===== src/rtl/pingpong_pkg.sv =====
// Shared types and sizes for the ping-pong buffer write side.
// Holds the filler state enum and the data/address widths.
package pingpong_pkg;

  localparam int DATA_WIDTH     = 32;
  localparam int BUF_ADDR_WIDTH = 9;
  localparam int HALF_DEPTH     = 256;
  localparam int IDLE_WIDTH     = 16;

  typedef enum logic [1:0] {
    FILL       = 2'd0,
    WAIT_DRAIN = 2'd1,
    SWITCH     = 2'd2
  } state_e;

endpackage


===== src/rtl/pingpong_idle_timer.sv =====
// Idle-cycle counter with clear, enable and terminal-count output.
// Ports: clock, reset (async low), clr, en in; tc out (LIMIT-th enabled cycle).
module pingpong_idle_timer
  import pingpong_pkg::*;
#(
  parameter int unsigned LIMIT = 1024
) (
  input  logic clock,
  input  logic reset,
  input  logic clr,
  input  logic en,
  output logic tc
);

  localparam logic [IDLE_WIDTH-1:0] TC_VAL = IDLE_WIDTH'(LIMIT - 1);

  logic [IDLE_WIDTH-1:0] cnt_q, cnt_d;

  always_comb begin
    cnt_d = cnt_q;
    if (clr)     cnt_d = '0;
    else if (en) cnt_d = cnt_q + 1'b1;
  end

  // tc fires during the LIMIT-th consecutive enabled cycle
  assign tc = en & ~clr & (cnt_q == TC_VAL);

  always_ff @(posedge clock or negedge reset) begin
    if (!reset) cnt_q <= '0;
    else        cnt_q <= cnt_d;
  end

endmodule


===== src/rtl/pingpong_filler.sv =====
// Write-side controller for the 2x256 ping-pong buffer: fills port A,
// closes blocks on full/inLast, pulses bufSwitch and waits for drainDone.
// Ports: clock, reset (async low); inValid/inData/inLast/inReady producer;
// bufAddress/bufWriteEnable/bufDataOut/bufSwitch buffer; drainDone,
// blockValid/blockWords consumer. Option: PINGPONG_FILLER_TIMEOUT_EN.
module pingpong_filler
  import pingpong_pkg::*;
#(
  parameter int unsigned BLOCK_WORDS    = 256,
  parameter int unsigned TIMEOUT_CYCLES = 1024
) (
  input  logic                      clock,
  input  logic                      reset,
  input  logic                      inValid,
  input  logic [DATA_WIDTH-1:0]     inData,
  input  logic                      inLast,
  output logic                      inReady,
  output logic [BUF_ADDR_WIDTH-1:0] bufAddress,
  output logic                      bufWriteEnable,
  output logic [DATA_WIDTH-1:0]     bufDataOut,
  output logic                      bufSwitch,
  input  logic                      drainDone,
  output logic                      blockValid,
  output logic [BUF_ADDR_WIDTH-1:0] blockWords
);

  localparam logic [8:0] LAST_CNT = 9'(BLOCK_WORDS);

  state_e                    state_q, state_d;
  logic [8:0]                count_q, count_d;
  logic                      we_q, we_d;
  logic [BUF_ADDR_WIDTH-1:0] addr_q, addr_d;
  logic [DATA_WIDTH-1:0]     data_q, data_d;
  logic                      sw_q, sw_d;
  logic                      bv_q, bv_d;
  logic [8:0]                bw_q, bw_d;

  logic       hs;
  logic       timeout;
  logic [8:0] count_inc;

  assign inReady   = (state_q == FILL);
  assign hs        = inValid & inReady;
  assign count_inc = count_q + 9'd1;

`ifdef PINGPONG_FILLER_TIMEOUT_EN
  logic idle_clr, idle_en;

  assign idle_clr = hs | (state_q != FILL);
  assign idle_en  = (state_q == FILL) & (count_q != 9'd0) & ~hs;

  pingpong_idle_timer #(
    .LIMIT (TIMEOUT_CYCLES)
  ) u_idle (
    .clock (clock),
    .reset (reset),
    .clr   (idle_clr),
    .en    (idle_en),
    .tc    (timeout)
  );
`else
  // never true for a legal TIMEOUT_CYCLES
  assign timeout = (TIMEOUT_CYCLES == 0);
`endif

  always_comb begin
    state_d = state_q;
    count_d = count_q;
    we_d    = hs;
    addr_d  = addr_q;
    data_d  = data_q;
    sw_d    = 1'b0;
    bv_d    = bv_q;
    bw_d    = bw_q;

    if (hs) begin
      addr_d  = {1'b0, count_q[7:0]};
      data_d  = inData;
      count_d = count_inc;
    end

    if (drainDone) bv_d = 1'b0;

    unique case (state_q)
      FILL: begin
        if ((hs & (inLast | (count_inc == LAST_CNT))) | timeout)
          state_d = WAIT_DRAIN;
      end
      WAIT_DRAIN: begin
        if (!bv_q) begin
          state_d = SWITCH;
          sw_d    = 1'b1;
        end
      end
      SWITCH: begin
        bv_d    = 1'b1;
        bw_d    = count_q;
        count_d = 9'd0;
        state_d = FILL;
      end
      default: state_d = FILL;
    endcase
  end

  always_ff @(posedge clock or negedge reset) begin
    if (!reset) begin
      state_q <= FILL;
      count_q <= '0;
      we_q    <= 1'b0;
      addr_q  <= '0;
      data_q  <= '0;
      sw_q    <= 1'b0;
      bv_q    <= 1'b0;
      bw_q    <= '0;
    end else begin
      state_q <= state_d;
      count_q <= count_d;
      we_q    <= we_d;
      addr_q  <= addr_d;
      data_q  <= data_d;
      sw_q    <= sw_d;
      bv_q    <= bv_d;
      bw_q    <= bw_d;
    end
  end

  assign bufWriteEnable = we_q;
  assign bufAddress     = addr_q;
  assign bufDataOut     = data_q;
  assign bufSwitch      = sw_q;
  assign blockValid     = bv_q;
  assign blockWords     = bw_q;

endmodule


===== config.mk =====
export PLATFORM = ihp-sg13g2
export DESIGN_NAME = pingpong_filler
export DESIGN_NICKNAME = d
export VERILOG_FILES = /design/src/rtl/pingpong_pkg.sv /design/src/rtl/pingpong_idle_timer.sv /design/src/rtl/pingpong_filler.sv
export SDC_FILE = /design/constraint.sdc
export NUM_CORES = 1
export LEC_CHECK = 0
export BUFFER_PORTS_ARGS = -buffer_cell sg13g2_buf_2
export CAP_MARGIN = 10
export CORE_AREA = 22 22 146 149
export DETAILED_ROUTE_END_ITERATION = 8
export DIE_AREA = 0 0 168 171
export GPL_ROUTABILITY_DRIVEN = 0
export PLACE_DENSITY = 0.59
export SYNTH_ARGS = -nofsm -noshare
export SYNTH_HDL_FRONTEND = slang
export SYNTH_SLANG_ARGS = --single-unit

===== constraint.sdc =====
create_clock -name clock -period 1.5 [get_ports clock]
set_input_delay 0.15 -clock clock [delete_from_list [all_inputs] [get_ports clock]]
set_output_delay 0.15 -clock clock [all_outputs]
set_load 0.02 [all_outputs]

# After elaboration in Yosys (flattened, before gate mapping)

Index checks and enable logic that the tools add are counted.

Add/sub/neg operators: 1
Multiply operators: 0
Div/mod/pow operators: 0
Order comparisons: 0
Equality and inequality tests: 5
Shift operators: 0
Multiplexer cells: 9
Bitwise operators: 3
Reduce and logical (&&, ||, !) cells: 4

Operators with widths:

| cell                  | count |
|---|---|
| $mux W9               | 2 |
| $add A9 B1 Y9 const B | 1 |
| $eq A9 B9 Y1 const B  | 1 |
| $mux W1               | 4 |
| $mux W2               | 2 |
| $pmux W2 S2           | 1 |
| $reduce_bool A2 Y1    | 2 |
| $and A1 B1 Y1         | 2 |
| $eq A2 B1 Y1 const B  | 1 |
| $eq A2 B2 Y1 const B  | 1 |
| $logic_not A2 Y1      | 1 |
| $ne A2 B1 Y1 const B  | 1 |
| $ne A2 B2 Y1 const B  | 1 |
| $reduce_and A2 Y1     | 1 |
| $or A1 B1 Y1          | 1 |

Flip-flop bits (word level): 63
Bits in latches: 0
RAM bits: 0
Bits in read-only memories: 0
Input bits: 37
Logic and storage cells: 30
Memories: 0

# Depth between registers and ports, before layout

Gate-level depths: netlist (run 1).

Depth in word-level cells: 6
Gate-level depth with buffers: 7
Mapped depth without buffers: 5

# Least setup slack after synthesis (run 1)

Ideal clock, no wire load.

Kind: reg-to-reg
From: register count_q[0]
To: register count_q[7]
Library setup time: 0.122 ns
Data arrival time: 0.912 ns
Slack: 0.466 ns
Stages on the path, launching flop included: 5
Period minus slack after synthesis: 1.034 ns
Path through: dfrbpq_1 and2_2 nand4_1 nor3_1 mux2_1

Longest elaborated chain between the ends: 3

Ends and longest elaborated chain:

| element                | RTL line               | text |
|---|---|---|
| from (decl)            | pingpong_filler.sv:30  | `logic [8:0] count_q, count_d;` |
| from (signal assigned) | pingpong_filler.sv:117 | `count_q <= count_d;` |
| $add A9 B1 Y9          | pingpong_filler.sv:44  | `assign count_inc = count_q + 9'd1;` |
| $mux W9                | pingpong_filler.sv:76  | `if (hs) begin` |
| $mux W9                | pingpong_filler.sv:84  | `unique case (state_q)` |

Every way passes these cells. The select of a mux whose other input is x is not followed.
A chain may end at the register's enable or synchronous reset.

# Final worst setup path (run 1)

Same ends and word-level chain as after synthesis.

==> run metrics, run 1 <==
fin nets 364; FMAX 828 MHz; Yosys top cell area share 0.682; Reg area 3090 um^2; Peak VDD IR 0.0146 V; Placed Area 5450 um^2; std cell rows 33; most numerous cell in the Yosys netlist dfrbpq_1; number of synthesized register bits 63; area grow syn2layout 38.7%; io pins 91; final hold vios 0; Fillers 926; R2R Path Start count_q[0]; Overall Power 5.65 mW; Area contributors post-synth dfrbpq_1, mux2_1, o21ai_1; Yosys cell types 24; RSZ-0062 raised after global routing false; Hold Path End bufDataOut[29]; n_diodes 0; post-synthesis sequential area ratio 0.682; Post-synth top cells dfrbpq_1, mux2_1, o21ai_1, nand2_1, inv_1; WL/cell 29.7 um; hold path startpoint inData[29]; drc violations 0; max_cap viols 0; required time worst endpoint 1710 ps; first-pass GRT wire length 14200 um; Die ar. 28700 um^2; Critical Path AT 1410 ps; violated checks fanout limit; total CTS buffers 17; GRT overflow 0; clk root buf buf_4; Mapped Cells 178; Crit Path Max Fanout 7; TritonRoute pass-1 iters 4; R2R depth 4; run status complete, but fails checks; endpoints failing setup 0; gr usage total 0.0469; CTS Sinks 63; H-tree Lvls 4; number of global-route vias before repair 1937; syn avg cell area 25.4 um^2; # port buffers 89; Synthesized Nets 215; Slew @ Worst Pin 327 ps; top_reg_cell synth dfrbpq_1; uppermost layer routed Metal4; Starting Density 0.293; Cell Pwr Density 901 nW/um^2; DRT Wirelength 9690 um; reg2reg end count_q[7]; Post-DP HPWL 7390 um; DR WL Metal3 4680 um; Synth area leader dfrbpq_1; setup repair bufs after CTS 0; routed length on Metal2 4980 um; Core ar. 15400 um^2; cell area after layout 6270 um^2; TritonCTS clock tree built; DR iter-0 viols 77; Post-Syn Area 4530 um^2; max-fanout violation count 1; endpoint class of the critical path flip-flop; via count 1767; setup TNS 0 ps; fin crit period 1210 ps; Max-slew headroom 0.870; hold slack 16.8 ps; Setup CP Type flip-flop to flip-flop; chip width 168 um; Worst Hold Class input pin to flip-flop; CTS clk-pin slew, worst paths 30 ps; Clock Path Buffers 2; Max Transition Viols Final 0; Yosys warning count 1; share of layout cells above drive strength 1 0.368; multi-input combinational cell area 1300 um^2; Clock Skew 7.38 ps; initial antenna violation count 0; Detail Route Antenna Nets 0; clock insertion delay at the later pin of the skew report 330 ps; reg2reg setup slack 290 ps; largest net degree at the start of global routing 17; Vias per Instance 5.42; Static Leakage 621 nW; Final period util 0.805; die height 171 um; Setup crit start kind flip-flop; tap cells 0; WL Metal4 30 um; Hold Crit Depth 2
==> routing by layer <==
| metal | vias to the layer above | global-route usage |
|---|---|---|
| Metal1 | 965 | - |
| Metal2 | 794 | 0.108 |
| Metal3 | 8 | 0.0826 |
| Metal4 | 0 | 0 |
| Metal5 | - | 0 |
==> registers in the layout, summed over array words and instances (netlist names) <==
name            count
bufSwitch           1
blockWords          9
count_q             9
state_q             2
bufWriteEnable      1
bufAddress          8
blockValid          1
bufDataOut         32
==> final cells by class <==
class | count | share of cell area
clock buffers | 17 | 0.0625
clock inverters | 1 | 0.000868
inverters | 8 | 0.00781
multi-input cells | 98 | 0.208
flip-flops and latches | 63 | 0.492
tie cells | 1 | 0.00116
repair buffers | 138 | 0.228
==> worst max-delay path, stage by stage (launching register included) <==
cell	delay [ps]
dfrbpq_1	240
and2_2	160
nand4_1	310
nor3_1	180
mux2_1	200
==> where the power goes <==
part / switching [mW] / internal, mW / total [mW]
Clock: 0.453 / 0.803 / 1.26
Sequential: 0.184 / 2.94 / 3.12
Combinational: 0.637 / 0.631 / 1.27
==> metrics by stage <==
step,util,std cells,setup WS [ps]
after floorplan,-,178,466
after global placement,0.352,280,352
after detailed placement,0.353,282,310
after CTS,0.392,313,295
after global routing,0.406,326,164
final,0.406,326,292
==> cell usage in the layout, fill, tap and decap left out, types with 2 or more instances in the layout <==
cell type / Yosys / routed
nor3_1: 5 / 5
o21ai_1: 15 / 15
dfrbpq_1: 63 / 63
nand4_1: 3 / 3
buf_4: 2 / 2
inv_1: 7 / 8
xor2_1: 2 / 2
nor2b_1: 2 / 2
mux2_1: 40 / 40
buf_2: 3 / 93
dlygate4sd3_1: 0 / 26
mux2_2: 4 / 4
nand3_1: 5 / 5
buf_1: 3 / 17
nand2_1: 11 / 11
nor2_1: 4 / 4
buf_8: 0 / 17
==> kinds of logic (layout without fill, tap and decap cells) <==
family                 count (synthesis)  after routing  share of synthesized area
multiplexers                          44             44                      0.178
AO/OA/AOI/OAI                         18             18                     0.0373
XOR/XNOR                               2              2                    0.00642
buffers and inverters                 16            164                     0.0281
AND/OR/NAND/NOR                       34             34                     0.0666
other                                  1              1                    0.00160
flip-flops                            63             63                      0.682
==> worst max-delay path by stage <==
stage | startpoint | end | slack (ps) | depth (start not counted)
2_1_floorplan | count_q[0] | count_q[7] | 470 | 4
3_3_place_gp | count_q[0] | count_q[7] | 350 | 4
3_5_place_dp | count_q[0] | count_q[7] | 310 | 4
4_1_cts | count_q[0] | count_q[7] | 290 | 4
5_1_grt | count_q[0] | count_q[7] | 160 | 4
6_report | count_q[0] | count_q[7] | 290 | 4
==> timing repair <==
| item | in CTS | in global routing |
|---|---|---|
| endpoints found under the hold margin | 13 | 13 |
| hold buffers | 13 | 13 |
| gates resized for setup | 0 | 0 |
Power figures use the tool's default switching activity.
==> run 2, diff against run 1 <==
PLACE_DENSITY = 0.61   (was 0.59)
clock period = 1.1 ns   (was 1.5 ns; I/O delays follow)
==> run 2 against run 1 <==
Net effect:
- the flow still finishes with violations (fanout limit)
- via count rose by 1.6%
- final cell count grew 5.2%
- clock power up 34%
- combinational power grew 44%
- core utilization grew 1.5 points
- count of clock-buffer cells in the layout unchanged
- routed wire length shrank 3.2%
- largest power group unchanged
- sequential power grew 36%
- largest cell class unchanged
- clock skew decreased by 0.75 ps
- register-to-register slack got worse by 210 ps
- setup slack got worse by 210 ps
- first-iteration DRC count is 44% lower
==> run metrics, run 2 (synthesis results as in run 1) <==
Hold Crit Depth 3; WL/cell 27.3 um; DR iter-0 viols 43; clk root buf buf_4; Static Leakage 611 nW; gr usage total 0.0464; CTS clk-pin slew, worst paths 30 ps; setup TNS 0 ps; Crit Path Max Fanout 7; max-fanout violation count 1; Die ar. 28700 um^2; Setup CP Type flip-flop to flip-flop; hold path startpoint inValid; reg2reg setup slack 90 ps; fin crit period 1010 ps; R2R depth 5; Setup WS post-layout 85.1 ps; Post-CTS Resized 0; Max Transition Viols Final 0; largest net degree at the start of global routing 17; violated checks fanout limit; DR WL Metal3 4520 um; Final period util 0.923; max_cap viols 0; TritonRoute pass-1 iters 4; via count 1796; Peak VDD IR 0.0144 V; drc violations 0; Worst Hold Class input pin to flip-flop; commonest non-fill, non-tap cell in the layout buf_2; chip width 168 um; initial antenna violation count 0; Setup crit start kind flip-flop; Detail Route Antenna Nets 0; n_diodes 0; final hold vios 0; endpoint class of the critical path flip-flop; Post-DP HPWL 7400 um; R2R Path Start count_q[1]; Vias per Instance 5.24; Starting Density 0.293; CTS Sinks 63; first-pass GRT wire length 14200 um; required time worst endpoint 1310 ps; Cell Pwr Density 1190 nW/um^2; most frequent cells in the layout buf_2, dfrbpq_1, mux2_1; Core ar. 15400 um^2; area grow syn2layout 43.7%; reg2reg end count_q[7]; FMAX 985 MHz; H-tree Lvls 4; tap cells 0; std cell rows 33; setup repair bufs after CTS 0; slowest CP cell mux2_1; fin nets 381; worst slack, placed 90.8 ps; crit path from count_q[1]; # port buffers 89; CP Cell Sequence and2_2 -> nand4_1 -> buf_1 -> nor3_1 -> mux2_1; share of layout cells above drive strength 1 0.359; Crit path largest cell delay 190 ps; io pins 91; RSZ-0062 raised after global routing false; max reg flops 32; Clock Path Buffers 2; run status complete, but fails checks; die height 171 um; Clock Skew 6.63 ps; total CTS buffers 17; GRT overflow 0; DRT Wirelength 9380 um; endpoints failing setup 0; clock insertion delay at the later pin of the skew report 330 ps; TritonCTS clock tree built; WL Metal4 10 um; Slew @ Worst Pin 215 ps; Max-slew headroom 0.914; Critical Path AT 1220 ps; routed length on Metal2 4850 um; Hold Path End bufAddress[5]; number of global-route vias before repair 2043
==> run 2: worst max-delay path by stage <==
stage	slack, ps	depth (start not counted)	endpoint
CTS	80	5	count_q[7]
floorplan	70	4	count_q[7]
global placement	110	5	count_q[7]
detailed placement	90	5	count_q[7]
global route	20	5	state_q[0]
finish	90	5	count_q[7]
==> run 2: per-layer routing <==
| metal | part of all wire | track usage |
|---|---|---|
| Metal3 | 0.48 | 0.0821 |
| Metal2 | 0.52 | 0.106 |
| Metal5 | 0 | 0 |
| Metal4 | 0.0011 | 0 |
==> run 2: report_power, final <==
group | internal, mW | switching (mW)
sequential | 4.01 | 0.215
combinational | 0.925 | 0.910
clock | 1.09 | 0.597
total | 6.03 | 1.72
==> run 2: what timing repair did <==
item / 4_1_cts / 5_1_grt
hold buffers: 35 / 0
hold endpoints to repair: 36 / 0
setup endpoints to repair: 0 / 0
==> run 2: layout make-up <==
class | instances | area, um^2
Fill cell | 925 | 8940
Clock inverter | 1 | 5.44
Multi-Input combinational cell | 98 | 1300
Inverter | 8 | 49.0
Tie cell | 1 | 7.26
Clock buffer | 17 | 392
Timing Repair Buffer | 155 | 1660
Sequential cell | 63 | 3090
==> run 2: stage by stage <==
step / hold slack [ps] / power, mW / area (um^2) / cells / utilization
floorplan: 191 / 5.24 / 4530 / 178 / -
global placement: 255 / 6.05 / 5540 / 290 / 0.358
detailed placement: 256 / 6.06 / 5540 / 290 / 0.358
CTS: 49.7 / 7.87 / 6500 / 343 / 0.421
global route: 59.2 / 8.11 / 6500 / 343 / 0.421
finish: 64.8 / 7.75 / 6500 / 343 / 0.421
==> run 2: worst max-delay path: cells and delay by family, from the launching register on <==
kind	cells	cell delay, ps
simple gates	3	370
mux	1	190
flops	1	180
buf+inv	1	150
==> run 3, diff against run 2 <==
CORE_AREA = 22 22 124 127   (was 22 22 146 149)
DIE_AREA = 0 0 146 149   (was 0 0 168 171)
PLACE_DENSITY = 0.82   (was 0.61)
SYNTH_HIERARCHICAL = 1   (was unset)
==> run 3 against run 2 <==
Net effect:
- the flow still finishes with violations (fanout limit)
- hold slack worse by 45 ps
- clock skew up 2.7 ps
- clock power about the same
- synthesized area unchanged
- combinational power about the same
- global-route usage up 1.6 points
- final area down 0.64%
- synthesized cell count unchanged
- register-to-register slack about the same
- fmax up 0.23%
- sequential power about the same
- critical endpoint is now bufDataOut[2]
==> run metrics, run 3 <==
Clock Path Buffers 2; required time worst endpoint 1310 ps; Clock Skew 9.32 ps; fin nets 379; crit path from state_q[1]; max-fanout violation count 1; syn avg cell area 25.4 um^2; endpoints failing setup 0; Cell Pwr Density 1200 nW/um^2; Setup WS post-layout 87.5 ps; Setup crit start kind flip-flop; Vias per Instance 5.34; most frequent cells in the layout buf_2, dfrbpq_1, mux2_1; CTS clk-pin slew, worst paths 30 ps; H-tree Lvls 4; Max Transition Viols Final 0; area grow syn2layout 42.8%; max reg flops 32; largest net degree at the start of global routing 17; TritonCTS clock tree built; GRT overflow 0; die height 149 um; CP Cell Sequence nor2_2 -> nand2_1 -> inv_4 -> buf_1 -> mux2_1; Slew @ Worst Pin 229 ps; setup TNS 0 ps; Yosys cell types 24; Final period util 0.920; clock insertion delay at the later pin of the skew report 330 ps; Starting Density 0.436; post-synthesis sequential area ratio 0.682; Max-slew headroom 0.909; gr usage total 0.0627; total CTS buffers 17; most numerous cell in the Yosys netlist dfrbpq_1; n_diodes 0; Post-synth top cells dfrbpq_1, mux2_1, o21ai_1, nand2_1, inv_1; worst slack, placed 53.4 ps; drc violations 0; Crit path largest cell delay 220 ps; Detail Route Antenna Nets 0; RSZ-0062 raised after global routing false; DR iter-0 viols 60; CTS Sinks 63; first-pass GRT wire length 14300 um; Post-Syn Area 4530 um^2; std cell rows 27; tap cells 0; Yosys warning count 3; via count 1820; io pins 91; Setup CP Type flip-flop to flip-flop; DRT Wirelength 9710 um; run status complete, but fails checks; clk root buf buf_4; Core ar. 10400 um^2; slowest CP cell dfrbpq_1; Die ar. 21800 um^2; R2R Path Start state_q[1]; max_cap viols 0; Post-DP HPWL 7060 um; Peak VDD IR 0.0130 V; WL/cell 28.5 um; number of synthesized register bits 63; hold path startpoint inLast; violated checks fanout limit; initial antenna violation count 0; Synthesized Nets 215; Yosys top cell area share 0.682; TritonRoute pass-1 iters 4; Critical Path AT 1220 ps; Static Leakage 303 nW; chip width 146 um; FMAX 988 MHz; Synth area leader dfrbpq_1; share of layout cells above drive strength 1 0.364; number of global-route vias before repair 2007; Crit Path Max Fanout 7; Worst Hold Class input pin to flip-flop; top_reg_cell synth dfrbpq_1; Mapped Cells 178; commonest non-fill, non-tap cell in the layout buf_2; fin crit period 1010 ps; Area contributors post-synth dfrbpq_1, mux2_1, o21ai_1; endpoint class of the critical path flip-flop; final hold vios 0; # port buffers 89
==> run 3: cell counts after synthesis <==
Identical to the previous run, type by type.
==> run 3: worst paths after layout <==
| path | slack [ps] | depth (start not counted) | to |
|---|---|---|---|
| worst max-delay path | 90 | 5 | bufDataOut[2] |
| worst min-delay path | 20 | 3 | state_q[0] |
| worst max register to register | 90 | 5 | bufDataOut[2] |
| worst min register to register | 290 | 2 | blockWords[1] |
| max in group asynchronous | 360 | 4 | count_q[1] |
| min in group asynchronous | 370 | 2 | blockValid |
==> run 3: routing by layer <==
layer,vias up,GRT usage,routed length (um)
Metal1,992,-,-
Metal2,812,0.158,5300
Metal3,16,0.100,4350
Metal4,0,0,58
Metal5,-,0,0
==> run 3: layout make-up <==
class	instances	area (um^2)
Clock inverter	1	5.44
Inverter	8	49.0
Sequential cell	63	3090
Timing Repair Buffer	153	1620
Fill cell	488	3920
Clock buffer	17	392
Tie cell	1	7.26
Multi-Input combinational cell	98	1300
==> run 3: repair_timing <==
item | CTS | global route
endpoints found under the setup margin | 0 | 6
hold endpoints to repair | 37 | 0
gates resized for setup | 0 | 2
setup buffers | 0 | 0
hold buffers | 34 | 0
==> run 3: power breakdown <==
group,switching (mW),internal [mW]
Sequential,0.228,4.01
Combinational,0.916,0.909
Clock,0.613,1.09
==> run 3: metrics by stage <==
step                       util  total power, mW  instances  area, um^2  hold slack [ps]
after detailed placement  0.530             6.03        289        5510              268
after global placement    0.530             5.99        289        5510              253
after floorplan               -             5.24        178        4530              191
after CTS                 0.622             7.83        341        6460           0.0270
final                     0.622             7.77        341        6460             19.9
after global routing      0.622             8.08        341        6460             7.51
==> run 3: kinds of logic (layout without fill, tap and decap cells) <==
family	after synthesis	in the layout	synth area share
other cells	1	1	0.00160
compound gates	18	18	0.0373
simple gates	34	34	0.0666
xor+xnor	2	2	0.00642
buf+inv	16	179	0.0281
mux	44	44	0.178
flops	63	63	0.682
==> run 3: worst max-delay path, delay by kind of cell (launching register included) <==
kind / cells / cell delay [ps]
buffers and inverters: 2 / 270
multiplexers: 1 / 210
AND/OR/NAND/NOR: 2 / 190
flip-flops: 1 / 220
